### src/rtl/uart_pkg.sv
// Shared UART frame definitions.
// Used by both the transmit and receive paths so the frame format matches.
package uart_pkg;

  typedef enum logic [2:0] {
    TX_IDLE,
    TX_START,
    TX_DATA,
    TX_PARITY,
    TX_STOP
  } tx_state_t;

  localparam int PARITY_NONE = 0;
  localparam int PARITY_EVEN = 1;
  localparam int PARITY_ODD  = 2;

endpackage

### src/rtl/uart_sync_fifo.sv
// Single-clock FIFO with registered storage and a level counter.
// Full/empty come from the level, so pointers simply wrap.
module uart_sync_fifo #(
  parameter int WIDTH = 8,
  parameter int DEPTH = 4,
  localparam int AW = $clog2(DEPTH),
  localparam int LW = AW + 1
) (
  input  logic             clk,
  input  logic             rst,
  input  logic             push_i,
  input  logic [WIDTH-1:0] din_i,
  input  logic             pop_i,
  output logic [WIDTH-1:0] dout_o,
  output logic             full_o,
  output logic             empty_o,
  output logic [LW-1:0]    level_o
);

  logic [WIDTH-1:0] mem_q [DEPTH];
  logic [AW-1:0]    wr_q;
  logic [AW-1:0]    rd_q;
  logic [LW-1:0]    lvl_q;
  logic             do_push;
  logic             do_pop;

  assign full_o  = (lvl_q == LW'(DEPTH));
  assign empty_o = (lvl_q == '0);
  assign level_o = lvl_q;
  assign dout_o  = mem_q[rd_q];
  assign do_push = push_i & ~full_o;
  assign do_pop  = pop_i & ~empty_o;

  always_ff @(posedge clk or posedge rst) begin
    if (rst) begin
      wr_q  <= '0;
      rd_q  <= '0;
      lvl_q <= '0;
    end else begin
      if (do_push) wr_q <= wr_q + AW'(1);
      if (do_pop)  rd_q <= rd_q + AW'(1);
      unique case ({do_push, do_pop})
        2'b10:   lvl_q <= lvl_q + LW'(1);
        2'b01:   lvl_q <= lvl_q - LW'(1);
        default: lvl_q <= lvl_q;
      endcase
    end
  end

  always_ff @(posedge clk) begin
    if (do_push) mem_q[wr_q] <= din_i;
  end

endmodule

### src/rtl/uart_tx_buffered.sv
// Buffered UART transmitter: FIFO-fed frame serialiser, LSB first.
// io_txd is registered from the current state, so the line lags the FSM by one clock.
module uart_tx_buffered
  import uart_pkg::*;
#(
  parameter int CLKS_PER_BIT = 434,
  parameter int DATA_BITS    = 8,
  parameter int PARITY       = 0,
  parameter int STOP_BITS    = 1,
  parameter int FIFO_DEPTH   = 4
) (
  input  logic                        clk,
  input  logic                        reset,
  input  logic                        io_tx_valid,
  output logic                        io_tx_ready,
  input  logic [DATA_BITS-1:0]        io_tx_payload,
  output logic                        io_txd,
  output logic                        io_busy,
  output logic [$clog2(FIFO_DEPTH):0] io_fifo_level
);

  localparam int CW = $clog2(CLKS_PER_BIT);
  localparam logic [CW-1:0] CNT_LAST = CW'(CLKS_PER_BIT - 1);
  localparam logic [3:0] DATA_LAST = 4'(DATA_BITS - 1);
  localparam logic [3:0] STOP_LAST = 4'(STOP_BITS - 1);
  localparam bit HAS_PAR = (PARITY != PARITY_NONE);
  localparam bit PAR_INIT = (PARITY == PARITY_ODD);

  tx_state_t            state_q;
  logic [CW-1:0]        cnt_q;
  logic [3:0]           bit_q;
  logic [DATA_BITS-1:0] shift_q;
  logic                 par_q;
  logic                 txd_q;

  logic [DATA_BITS-1:0] head;
  logic                 full;
  logic                 empty;
  logic                 baud_end;
  logic                 stop_end;
  logic                 pop;

  assign baud_end = (cnt_q == CNT_LAST);
  assign stop_end = (state_q == TX_STOP) & baud_end & (bit_q == STOP_LAST);
  assign pop      = ~empty & ((state_q == TX_IDLE) | stop_end);

  assign io_tx_ready = ~full;
  assign io_txd      = txd_q;
  assign io_busy     = (state_q != TX_IDLE) | ~empty;

  uart_sync_fifo #(
    .WIDTH (DATA_BITS),
    .DEPTH (FIFO_DEPTH)
  ) u_fifo (
    .clk     (clk),
    .rst     (reset),
    .push_i  (io_tx_valid),
    .din_i   (io_tx_payload),
    .pop_i   (pop),
    .dout_o  (head),
    .full_o  (full),
    .empty_o (empty),
    .level_o (io_fifo_level)
  );

  always_ff @(posedge clk or posedge reset) begin
    if (reset) begin
      state_q <= TX_IDLE;
      cnt_q   <= '0;
      bit_q   <= '0;
      shift_q <= '0;
      par_q   <= 1'b0;
      txd_q   <= 1'b1;
    end else begin
      if (state_q != TX_IDLE)
        cnt_q <= baud_end ? '0 : cnt_q + CW'(1);
      unique case (state_q)
        TX_IDLE: begin
          txd_q <= 1'b1;
          if (pop) begin
            shift_q <= head;
            par_q   <= PAR_INIT;
            cnt_q   <= '0;
            state_q <= TX_START;
          end
        end
        TX_START: begin
          txd_q <= 1'b0;
          if (baud_end) begin
            bit_q   <= '0;
            state_q <= TX_DATA;
          end
        end
        TX_DATA: begin
          txd_q <= shift_q[0];
          if (baud_end) begin
            par_q   <= par_q ^ shift_q[0];
            shift_q <= shift_q >> 1;
            if (bit_q == DATA_LAST) begin
              bit_q   <= '0;
              state_q <= HAS_PAR ? TX_PARITY : TX_STOP;
            end else begin
              bit_q <= bit_q + 4'd1;
            end
          end
        end
        TX_PARITY: begin
          txd_q <= par_q;
          if (baud_end) begin
            bit_q   <= '0;
            state_q <= TX_STOP;
          end
        end
        TX_STOP: begin
          txd_q <= 1'b1;
          if (baud_end) begin
            if (bit_q == STOP_LAST) begin
              bit_q <= '0;
              // chain straight into the next start bit when data is waiting
              if (pop) begin
                shift_q <= head;
                par_q   <= PAR_INIT;
                state_q <= TX_START;
              end else begin
                state_q <= TX_IDLE;
              end
            end else begin
              bit_q <= bit_q + 4'd1;
            end
          end
        end
        default: begin
          txd_q   <= 1'b1;
          state_q <= TX_IDLE;
        end
      endcase
    end
  end

endmodule

### config.mk
export PLATFORM = asap7
export DESIGN_NAME = uart_tx_buffered
export DESIGN_NICKNAME = d
export VERILOG_FILES = /design/src/rtl/uart_pkg.sv /design/src/rtl/uart_sync_fifo.sv /design/src/rtl/uart_tx_buffered.sv
export SDC_FILE = /design/constraint.sdc
export NUM_CORES = 1
export LEC_CHECK = 0
export ABC_AREA = 1
export BUFFER_PORTS_ARGS = -buffer_cell BUFx2_ASAP7_75t_R
export CAP_MARGIN = 20
export CORE_MARGIN = 1
export CORE_UTILIZATION = 35
export CORNER = BC
export DETAILED_ROUTE_END_ITERATION = 8
export PLACE_DENSITY = 0.56
export SLEW_MARGIN = 40
export SYNTH_ARGS = -nofsm -noshare
export SYNTH_HDL_FRONTEND = slang
export SYNTH_SLANG_ARGS = --single-unit
### constraint.sdc
# times in ps, capacitances in fF
create_clock -name clk -period 230 [get_ports clk]
set_input_delay 23 -clock clk [delete_from_list [all_inputs] [get_ports clk]]
set_output_delay 23 -clock clk [all_outputs]
set_load 5 [all_outputs]
# After elaboration in Yosys (flattened, before gate mapping)
# Memories as Yosys holds them, arrays and structs flattened.
# Index checks and enable logic that the tools add are counted.
# totals
memories	1
out_inout_bits	6
ram_bits	32
elab_cells	87
inputBits	11
reg_bits	33
# classes
reduce_logical	11
n_eq_ne	17
add_sub_neg	6
mux	33
bitwise_logic	10
# mem_list
memory	words	width	rd	rd_clocked_by_memory_dff	wr	line_no	source
u_fifo.mem_q	4	8	1	0	1	uart_sync_fifo.sv:20	logic [WIDTH-1:0] mem_q [DEPTH];
# op_table
op	n
$mux W9	4
$mux W8	4
$pmux W8 S3	1
$mux W3	7
$mux W4	5
$pmux W3 S5	1
$pmux W4 S3	1
$ne A2 B2 Y1 const B	5
$add A9 B1 Y9 const B	1
$eq A9 B9 Y1 const B	1
$reduce_bool A3 Y1	3
$reduce_and A4 Y1	2
$mux W1	7
$reduce_and A7 Y1	1
$eq A3 B2 Y1 const B	2
$eq A3 B3 Y1 const B	2
$logic_not A3 Y1	2
$ne A2 B1 Y1 const B	3
$pmux W1 S3	2
$pmux W3 S2	1
$and A1 B1 Y1	5
$add A2 B1 Y2 const B	2
$add A4 B1 Y4 const B	1
$eq A4 B3 Y1 const B	1
other kinds (11)	13

# Depth between registers and ports, before layout
# Gate-level depths: netlist of run 1.
# logic_depth
ltp_word	9
depth_mapped	9
depth_no_buf	9

# Hierarchy
# A second synthesis of run 1 with hierarchy kept.
# hier_totals
hier_cells	396
area_unflattened_um2	54.471
# by_module_without_submodules
mod	cells_each	area_each_um2	instances	seq_area_each_um2
uart_tx_buffered	205	27.731	1	9.856
uart_sync_fifo	191	26.740	1	11.985

# Worst setup path before layout of run 1
# OpenSTA, ideal clock, no wires.
# synth_path
kind	register to register
startpoint	reg u_fifo.lvl_q[0] (netlist: u_fifo.level_o[0])
endpoint	reg shift_q[0]
required_ps	215.4
n_path_buf	1
period_less_slack_ps	228.3
path_stages_with_launch	10
slack_ps	1.7
t_arrival_ps	213.6
setup_ps	14.6
cell_sequence	DFFASRHQNx1 > NAND2x2 > NOR2x2 > NOR2x1 > NAND2x1 > AOI21x1 > OAI21x1 > BUFx6f > NAND2x1 > OA21x2
# synth_between
elab_chain_len	7
# synth_lines
item	line_no	source
start: declaration	uart_sync_fifo.sv:23	logic [LW-1:0] lvl_q;
start signal: assignment	uart_sync_fifo.sv:43	2'b10: lvl_q <= lvl_q + LW'(1);
start signal: assignment	uart_sync_fifo.sv:44	2'b01: lvl_q <= lvl_q - LW'(1);
start signal: assignment	uart_sync_fifo.sv:45	default: lvl_q <= lvl_q;
$logic_not A3 Y1 (*)	uart_sync_fifo.sv:28	assign empty_o = (lvl_q == '0);
$not A1 Y1 (*)	uart_tx_buffered.sv:45	assign pop = ~empty & ((state_q == TX_IDLE) | stop_end);
$and A1 B1 Y1 (*)	uart_tx_buffered.sv:45	
$mux W8 (*)	n/a	
$mux W8 (2 in series)	n/a	
$pmux W8 S3 (*)	n/a	
end signal: assignment	uart_tx_buffered.sv:98	shift_q <= shift_q >> 1;
end: declaration	uart_tx_buffered.sv:32	logic [DATA_BITS-1:0] shift_q;
# Every way passes the cells marked *; elsewhere a longest branch is shown, timed or not. The select of a mux whose other input is x is not followed.
# A chain may end at the register's enable or synchronous reset.

# Worst setup path after layout of run 1
# layout_path
startpoint	reg cnt_q[8]
endpoint	reg par_q
# layout_between
elab_chain_len	9
elab_cells_between_ends	12
cone_classes	3 x eq/ne; 4 x mux; 4 x bitwise; 1 x reduce/logical
# layout_lines
item	line_no	source
start: declaration	uart_tx_buffered.sv:30	logic [CW-1:0] cnt_q;
start signal: assignment	uart_tx_buffered.sv:76	cnt_q <= baud_end ? '0 : cnt_q + CW'(1);
$eq A9 B9 Y1 (*)	uart_tx_buffered.sv:43	assign baud_end = (cnt_q == CNT_LAST);
$and A1 B1 Y1 (2 in series)	uart_tx_buffered.sv:44	assign stop_end = (state_q == TX_STOP) & baud_end & (bit_q == STOP_LAST);
$or A1 B1 Y1	uart_tx_buffered.sv:45	
$and A1 B1 Y1	uart_tx_buffered.sv:45	
$mux W1 (3 in series)	n/a	
$pmux W1 S3	n/a	
end signal: assignment	uart_tx_buffered.sv:97	par_q <= par_q ^ shift_q[0];
end: declaration	uart_tx_buffered.sv:33	logic par_q;
# Marked as above.

==> out/qor.csv, run 1 <==
stage;metric;value;unit
timing;Hold Vio Cnt, Final;0;
clock_network;CTS Sinks;65;
worst_setup_path;Critical Path End Type;flip-flop;
timing;final setup TNS;0;ps
floorplan;Chip Height;14.0;um
placement;DP HPWL;611;um
clock_network;H-tree depth;3;
timing;RSZ-0062 raised after global routing;no;
placement;I/O Buffers;16;
finish;number of diodes;0;
clock_network;root buf cell;BUFx4;
routing;Wirelength per Cell;1.55;um
routing;Detailed Route Iter0 Violations;72;
floorplan;core footprint;142;um2
timing;final slew viol count;0;
yosys;area share of the largest cell type after synthesis;24.8;%
power;Pleak;33.5;nW
yosys;most frequent cell after synthesis;AO21x1;
yosys;post-synth cell types;30;
clock_network;# hold bufs at CTS;9;
global_routing;largest net degree at the start of global routing;20;
floorplan;starting density of the core;35.6;%
timing;worst hold margin;2.98;ps
clock_network;CTS tree;built;
yosys;yosys warns;1;
floorplan;row cnt;44;
timing;setup violators final;0;
run_status;outcome;finished clean;
global_routing;global route overflow;0;
yosys;most frequent cells after synthesis;71 x AO21x1, 53 x NAND2x1, 50 x NOR2x1;
run;Max-Cap Viols;0;
yosys;compound-cell area share of the yosys netlist;21.7;%
timing;Slew @ Worst Pin;99.1;ps
clock_network;total CTS buffers;9;
global_routing;number of global-route vias before repair;3143;
routing;DRT Wirelength;848;um
worst_setup_path;Worst Path Buf+Inv;2;
clock_network;postcts setup bufs;0;
worst_setup_path;CP Max Fanout;16;
routing;vias per cell;5.91;
clock_network;CTS resizes;0;
clock_network;worst-skew pair later-pin latency;48;ps
worst_setup_path;Slowest Stage Delay on Critical Path;56;ps
timing;fin crit period;213;ps
power;Power Density;27400;nW/um2
yosys;sequential share of the synthesized area;43.3;%
yosys;dominant combinational cell family by area after synthesis;simple AND/OR/NAND/NOR gates;
global_routing;Tot GR Track Use;5.82;%
routing;DR vias;3236;
yosys;ys async rst share;50.8;%
worst_setup_path;crit-path cells;NOR3x1 -> NAND3x1 -> AOI21x1 -> OAI21x1 -> BUFx6f -> INVx1 -> NAND2x1 -> OAI21x1;
clock_network;Clk pin slew, worst setup/hold paths;18;ps
timing;crit share post-route;92.8;%
yosys;Area contributors post-synth;DFFASRHQNx1 25%, DFFHQNx1 19%, AO21x1 12%;
timing;fmax;4.69;GHz
floorplan;# IOs;17;
worst_setup_path;cell with the most instances on the worst path;OAI21x1;
finish;ratio of cells with drive above 1 in the final layout;23.0;%
timing;skew final;3.09;ps
yosys;Simple-Gate Fraction of Synth Area;26.5;%
yosys;post-synthesis register bit count;65;
worst_setup_path;Worst path slowest cell;DFFASRHQNx1;
placement;RePlAce Congestion;0.512;
hold_path;Worst Hold Class;input port to flip-flop;
finish;Area Overhead vs Synth;16.8;%
routing;post-route antenna net violation count;0;
floorplan;die width;14.0;um
routing;detailed-router iteration count before antenna repair;2;
yosys;XOR/XNOR share of the synthesized area;2.54;%
yosys;Gate Count Post-Synth;383;
global_routing;first-pass GRT wire length;1430;um
power;Worst IR Drop VDD;5660;uV
yosys;Synth Cell Area;50.4;um2
timing;Rel. slew slack;69.0;%
worst_setup_path;Worst Path Required;272;ps
worst_setup_path;CP Launch Type;flip-flop;
finish;Nets;466;
clock_network;CTS Buffer Depth;2;
worst_setup_path;Critical Path AT;255;ps
worst_setup_path;CP delay by family, top;simple AND/OR/NAND/NOR gates;
yosys;Synth Flop Type;DFFASRHQNx1;
routing;DR DRC count;0;
worst_setup_path;kind of critical path;flip-flop to flip-flop;
floorplan;die area;196;um2
yosys;largest area contributor in the netlist;DFFASRHQNx1;
yosys;Adder-Cell Fraction of Synth Area;0;%
yosys;syn_area_per_cell;0.132;um2
==> power breakdown <==
group / switching [mW] / total (mW) / internal, mW
logic: 0.265 / 0.532 / 0.267
clock network: 0.178 / 0.408 / 0.230
registers: 0.0888 / 0.674 / 0.585
==> sequential cells by signal (all words and copies together) (netlist names) <==
register and count:
u_fifo.mem_q 32, cnt_q 9, shift_q 8, bit_q 4, state_q 3, u_fifo.level_o 3, u_fifo.rd_q 2, u_fifo.wr_q 2
io_txd 1, par_q 1
==> kinds of logic after synthesis <==
group / count (synthesis)
AND/OR/NAND/NOR: 139
AO/OA/AOI/OAI: 114
XOR/XNOR: 8
other: 1
flip-flops: 65
buffers and inverters: 56
==> cell type report <==
type,instances,area [um2]
fillers,724,82.9
multi-input cells,261,25.6
flip-flops and latches,65,21.8
repair buffers,38,3.02
well taps,88,2.57
inverters,47,2.17
clock buffers,12,1.91
tie cells,33,1.44
clock inverters,4,0.350
==> layer usage <==
| metal | wire, um | global-route usage, % | vias to the layer above |
|---|---|---|---|
| M2 | 369 | 13.0 | 1782 |
| M7 | 0 | 0 | - |
| M6 | 0 | 0 | 0 |
| M4 | 43 | 1.95 | 23 |
| M1 | - | - | 1351 |
| M3 | 409 | 11.1 | 80 |
| M5 | 25 | 2.50 | 0 |
==> cells in the final DEF (no fill, tap or decap), drive strengths merged <==
master     instances
AO21              71
NAND2             57
NOR2              52
INV               51
BUF               50
DFFASRHQN         33
TIEHI             33
DFFHQN            32
OA21              22
OAI21             11
AND3              10
AND2               9
NAND3              7
XOR2               7
AOI21              5
NOR3               3
AO32               2
XNOR2              1
OA211              1
AOI22              1
OR5                1
AO221              1
==> final timing paths <==
| kind | end | slack (ps) | depth (start not counted) | startpoint |
|---|---|---|---|---|
| worst min-delay path | u_fifo.wr_q[0]$_DFFE_PP0P_ | 3 | 3 | io_tx_valid |
| min in group asynchronous | cnt_q[2]$_DFF_PP0_ | 7 | 3 | reset |
| worst max register to register | par_q$_DFFE_PP0P_ | 17 | 8 | cnt_q[8]$_DFF_PP0_ |
| max in group asynchronous | shift_q[4]$_DFFE_PP0P_ | 161 | 4 | reset |
| worst max-delay path | par_q$_DFFE_PP0P_ | 17 | 8 | cnt_q[8]$_DFF_PP0_ |
| worst min register to register | par_q$_DFFE_PP0P_ | 44 | 1 | par_q$_DFFE_PP0P_ |
==> per-stage QoR <==
| step | area [um2] | instances | util [%] | total power [mW] | setup slack [ps] |
|---|---|---|---|---|---|
| 3_3_place_gp | 56.0 | 523 | 39.5 | 1.21 | 23.3 |
| 2_1_floorplan | 51.8 | 415 | - | 1.15 | 1.71 |
| 5_1_grt | 58.9 | 548 | 41.5 | 1.67 | 4.18 |
| 4_1_cts | 58.9 | 548 | 41.5 | 1.62 | 16.4 |
| 6_report | 58.9 | 548 | 41.5 | 1.61 | 16.6 |
| 3_5_place_dp | 56.0 | 523 | 39.5 | 1.22 | 21.1 |
==> worst reg2reg max path: cells and delay by family (launching register included) <==
| kind | cells | stage delay, ps |
|---|---|---|
| AO/OA/AOI/OAI | 3 | 52 |
| buffers and inverters | 2 | 34 |
| flip-flops | 1 | 56 |
| AND/OR/NAND/NOR | 3 | 65 |
Note: power is estimated with default switching activity, not from simulation.
==> run 2, diff against run 1 <==
Settings changed: SYNTH_HIERARCHICAL set to 1, SYNTH_MINIMUM_KEEP_SIZE set to 0.
==> out/qor.csv, run 2 <==
stage;metric;value;unit;change
run_status;outcome;finished clean;;unchanged
timing;Worst Setup Slack, final;11.1;ps;was 16.6 ps
floorplan;row cnt;45;;was 44
worst_setup_path;CP Max Fanout;5;;was 16
clock_network;CTS resizes;0;;unchanged
timing;Rel. slew slack;64.7;%;was 69.0%
routing;Wirelength per Cell;1.56;um;was 1.55 um
yosys;Synth Flop Type;DFFASRHQNx1;;unchanged
hold_path;Hold Startpoint;io_tx_valid;;unchanged
routing;Detailed Route Iter0 Violations;37;;was 72
routing;detailed-router iteration count before antenna repair;3;;was 2
timing;Hold Vio Cnt, Final;0;;unchanged
timing;crit share post-route;95.2;%;was 92.8%
power;Worst IR Drop VDD;6640;uV;was 5660 uV
placement;RePlAce Congestion;0.516;;was 0.512
floorplan;Chip Height;14.5;um;was 14.0 um
yosys;largest area contributor in the netlist;DFFASRHQNx1;;unchanged
yosys;post-synth cell types;37;;was 30
routing;M3 routed WL;441;um;was 409 um
floorplan;die area;210;um2;was 196 um2
floorplan;core footprint;151;um2;was 142 um2
timing;Slew @ Worst Pin;113;ps;was 99.1 ps
yosys;most frequent cells after synthesis;55 x NAND2x1, 43 x AO21x1, 37 x INVx1;;was 71 x AO21x1, 53 x NAND2x1, 50 x NOR2x1
global_routing;number of global-route vias before repair;3310;;was 3143
finish;most common cell after layout, fill and taps aside;NAND2x1;;was AO21x1
placement;DP HPWL;660;um;was 611 um
clock_network;total CTS buffers;9;;unchanged
finish;Nets;485;;was 466
timing;setup violators final;0;;unchanged
clock_network;Clk pin slew, worst setup/hold paths;16;ps;was 18 ps
power;total power;1.59;mW;was 1.61 mW
yosys;Synth Cell Area;54.5;um2;was 50.4 um2
yosys;area share of the largest cell type after synthesis;23.0;%;was 24.8%
worst_setup_path;Worst Path Required;263;ps;was 272 ps
clock_network;H-tree depth;3;;unchanged
power;Pleak;38.4;nW;was 33.5 nW
global_routing;global route overflow;0;;unchanged
yosys;sequential share of the synthesized area;40.1;%;was 43.3%
routing;DR DRC count;0;;unchanged
routing;DRT Wirelength;889;um;was 848 um
floorplan;# IOs;17;;unchanged
placement;I/O Buffers;16;;unchanged
run;Max-Cap Viols;0;;unchanged
worst_setup_path;R2R setup slack;11;ps;was 17 ps
yosys;post-synthesis register bit count;65;;unchanged
routing;M4 wire length;37;um;was 43 um
timing;final slew viol count;0;;unchanged
timing;RSZ-0062 raised after global routing;no;;unchanged
yosys;syn_area_per_cell;0.138;um2;was 0.132 um2
worst_setup_path;reg2reg start;u_fifo/level_o[1]$_DFFE_PP0P_;;was cnt_q[8]$_DFF_PP0_
finish;most frequent cells in the layout;55 x NAND2x1, 43 x AO21x1, 37 x INVx1;;was 71 x AO21x1, 53 x NAND2x1, 50 x NOR2x1
finish;Area Overhead vs Synth;15.6;%;was 16.8%
finish;max reg flops;32;;unchanged
worst_setup_path;CP Launch Point;u_fifo/level_o[1]$_DFFE_PP0P_;;was cnt_q[8]$_DFF_PP0_
placement;pre-CTS setup slack;14.1;ps;was 21.1 ps
yosys;Gate Count Post-Synth;396;;was 383
finish;# fillers;788;;was 724
clock_network;postcts setup bufs;0;;unchanged
clock_network;worst-skew pair later-pin latency;47;ps;was 48 ps
clock_network;# hold bufs at CTS;10;;was 9
global_routing;largest net degree at the start of global routing;18;;was 20
clock_network;CTS Sinks;65;;unchanged
yosys;ys async rst share;50.8;%;unchanged
finish;ratio of cells with drive above 1 in the final layout;33.2;%;was 23.0%
yosys;most frequent cell after synthesis;NAND2x1;;was AO21x1
floorplan;die width;14.5;um;was 14.0 um
finish;Biggest register;u_fifo/mem_q;;was u_fifo.mem_q
yosys;Area contributors post-synth;DFFASRHQNx1 23%, DFFHQNx1 17%, NAND2x1 8.8%;;was DFFASRHQNx1 25%, DFFHQNx1 19%, AO21x1 12%
clock_network;CTS Buffer Depth;2;;unchanged
hold_path;Worst Hold Class;input port to flip-flop;;unchanged
yosys;yosys warns;33;;was 1
global_routing;Tot GR Track Use;5.58;%;was 5.82%
routing;M2 WL;387;um;was 369 um
global_routing;first-pass GRT wire length;1500;um;was 1430 um
routing;DR vias;3346;;was 3236
routing;post-route antenna net violation count;0;;unchanged
power;Power Density;25300;nW/um2;was 27400 nW/um2
worst_setup_path;Critical Path AT;252;ps;was 255 ps
floorplan;starting density of the core;36.1;%;was 35.6%
finish;largest registers;u_fifo/mem_q (32), cnt_q (9), shift_q (8);;was u_fifo.mem_q (32), cnt_q (9), shift_q (8)
clock_network;CTS tree;built;;unchanged
worst_setup_path;kind of critical path;flip-flop to flip-flop;;unchanged
clock_network;root buf cell;BUFx4;;unchanged
worst_setup_path;Critical Path End Type;flip-flop;;unchanged
worst_setup_path;CP Launch Type;flip-flop;;unchanged
timing;fmax;4.57;GHz;was 4.69 GHz
timing;skew final;3.23;ps;was 3.09 ps
timing;fin crit period;219;ps;was 213 ps
routing;vias per cell;5.88;;was 5.91
finish;number of diodes;0;;unchanged
==> run 2: changes by cell type in the layout (fill, tap and decap cells not counted), sizes merged, moves of 8 or more <==
cell,delta
AO21,-28
NAND2,+16
NOR2,-16
OA21,+14
BUF,+8
==> run 2: routing by layer <==
| metal | vias up | GRT usage [%] | part of all wire [%] |
|---|---|---|---|
| M7 | - | 0 | 0 |
| M6 | 0 | 0 | 0 |
| M5 | 0 | 2.00 | 2.6 |
| M4 | 22 | 1.81 | 4.2 |
| M3 | 70 | 11.0 | 50 |
| M2 | 1843 | 12.5 | 44 |
| M1 | 1411 | - | - |
==> run 2: layout make-up <==
class | instances | area, um2 | share of cell area [%]
sequential | 65 | 21.8 | 34.7
tie | 33 | 1.44 | 2.29
tap | 90 | 2.62 | 4.17
clock inverter | 4 | 0.277 | 0.440
clock buffer | 12 | 1.66 | 2.64
multi-input combinational | 271 | 29.0 | 46.0
inverter | 48 | 2.45 | 3.89
timing repair buffer | 46 | 3.70 | 5.88
==> run 2: kinds of logic after synthesis <==
group                  count (synthesis)  share of synthesized area, %
buffers and inverters                 58                          6.66
AO/OA/AOI/OAI                        112                          20.9
XOR/XNOR                              12                          3.53
AND/OR/NAND/NOR                      147                          28.6
other                                  2                         0.161
flip-flops                            65                          40.1
==> run 2: metrics by stage <==
| stage | utilization (%) | instances | area, um2 | hold slack, ps | setup TNS, ps |
|---|---|---|---|---|---|
| after floorplan | - | 427 | 55.9 | 20.4 | -37.1 |
| after global routing | 41.7 | 569 | 63.0 | 1.99 | 0 |
| after CTS | 41.7 | 569 | 63.0 | 2.19 | 0 |
| after global placement | 40.0 | 543 | 60.3 | 33.0 | 0 |
| final | 41.7 | 569 | 63.0 | 4.71 | 0 |
| after detailed placement | 40.0 | 543 | 60.3 | 32.8 | 0 |
==> run 2: report_power, final <==
part | internal, mW | leakage, nW | total (mW) | switching [mW]
registers | 0.580 | 8.30 | 0.671 | 0.0901
logic | 0.290 | 28.5 | 0.562 | 0.273
clock network | 0.193 | 1.59 | 0.358 | 0.164
total | 1.06 | 38.4 | 1.59 | 0.527
==> run 2: final timing paths <==
| path | cells past startpoint | endpoint |
|---|---|---|
| max | 9 | u_fifo/level_o[0]$_DFFE_PP0P_ |
| min | 4 | u_fifo/level_o[2]$_DFFE_PP0P_ |
| max reg2reg | 9 | u_fifo/level_o[0]$_DFFE_PP0P_ |
| min reg2reg | 1 | par_q$_DFFE_PP0P_ |
| max in group asynchronous | 4 | bit_q[0]$_DFFE_PP0P_ |
| min in group asynchronous | 4 | u_fifo/wr_q[1]$_DFFE_PP0P_ |
==> run 2: critical path, stage by stage, from the launching register on <==
cell         delay [ps]
DFFASRHQNx1          50
NAND2x2              17
NOR2x2               11
INVx1                 7
AND3x1               19
OAI21x1              16
NOR2x2               12
OAI21x1              19
XNOR2x2              27
XOR2x2               24
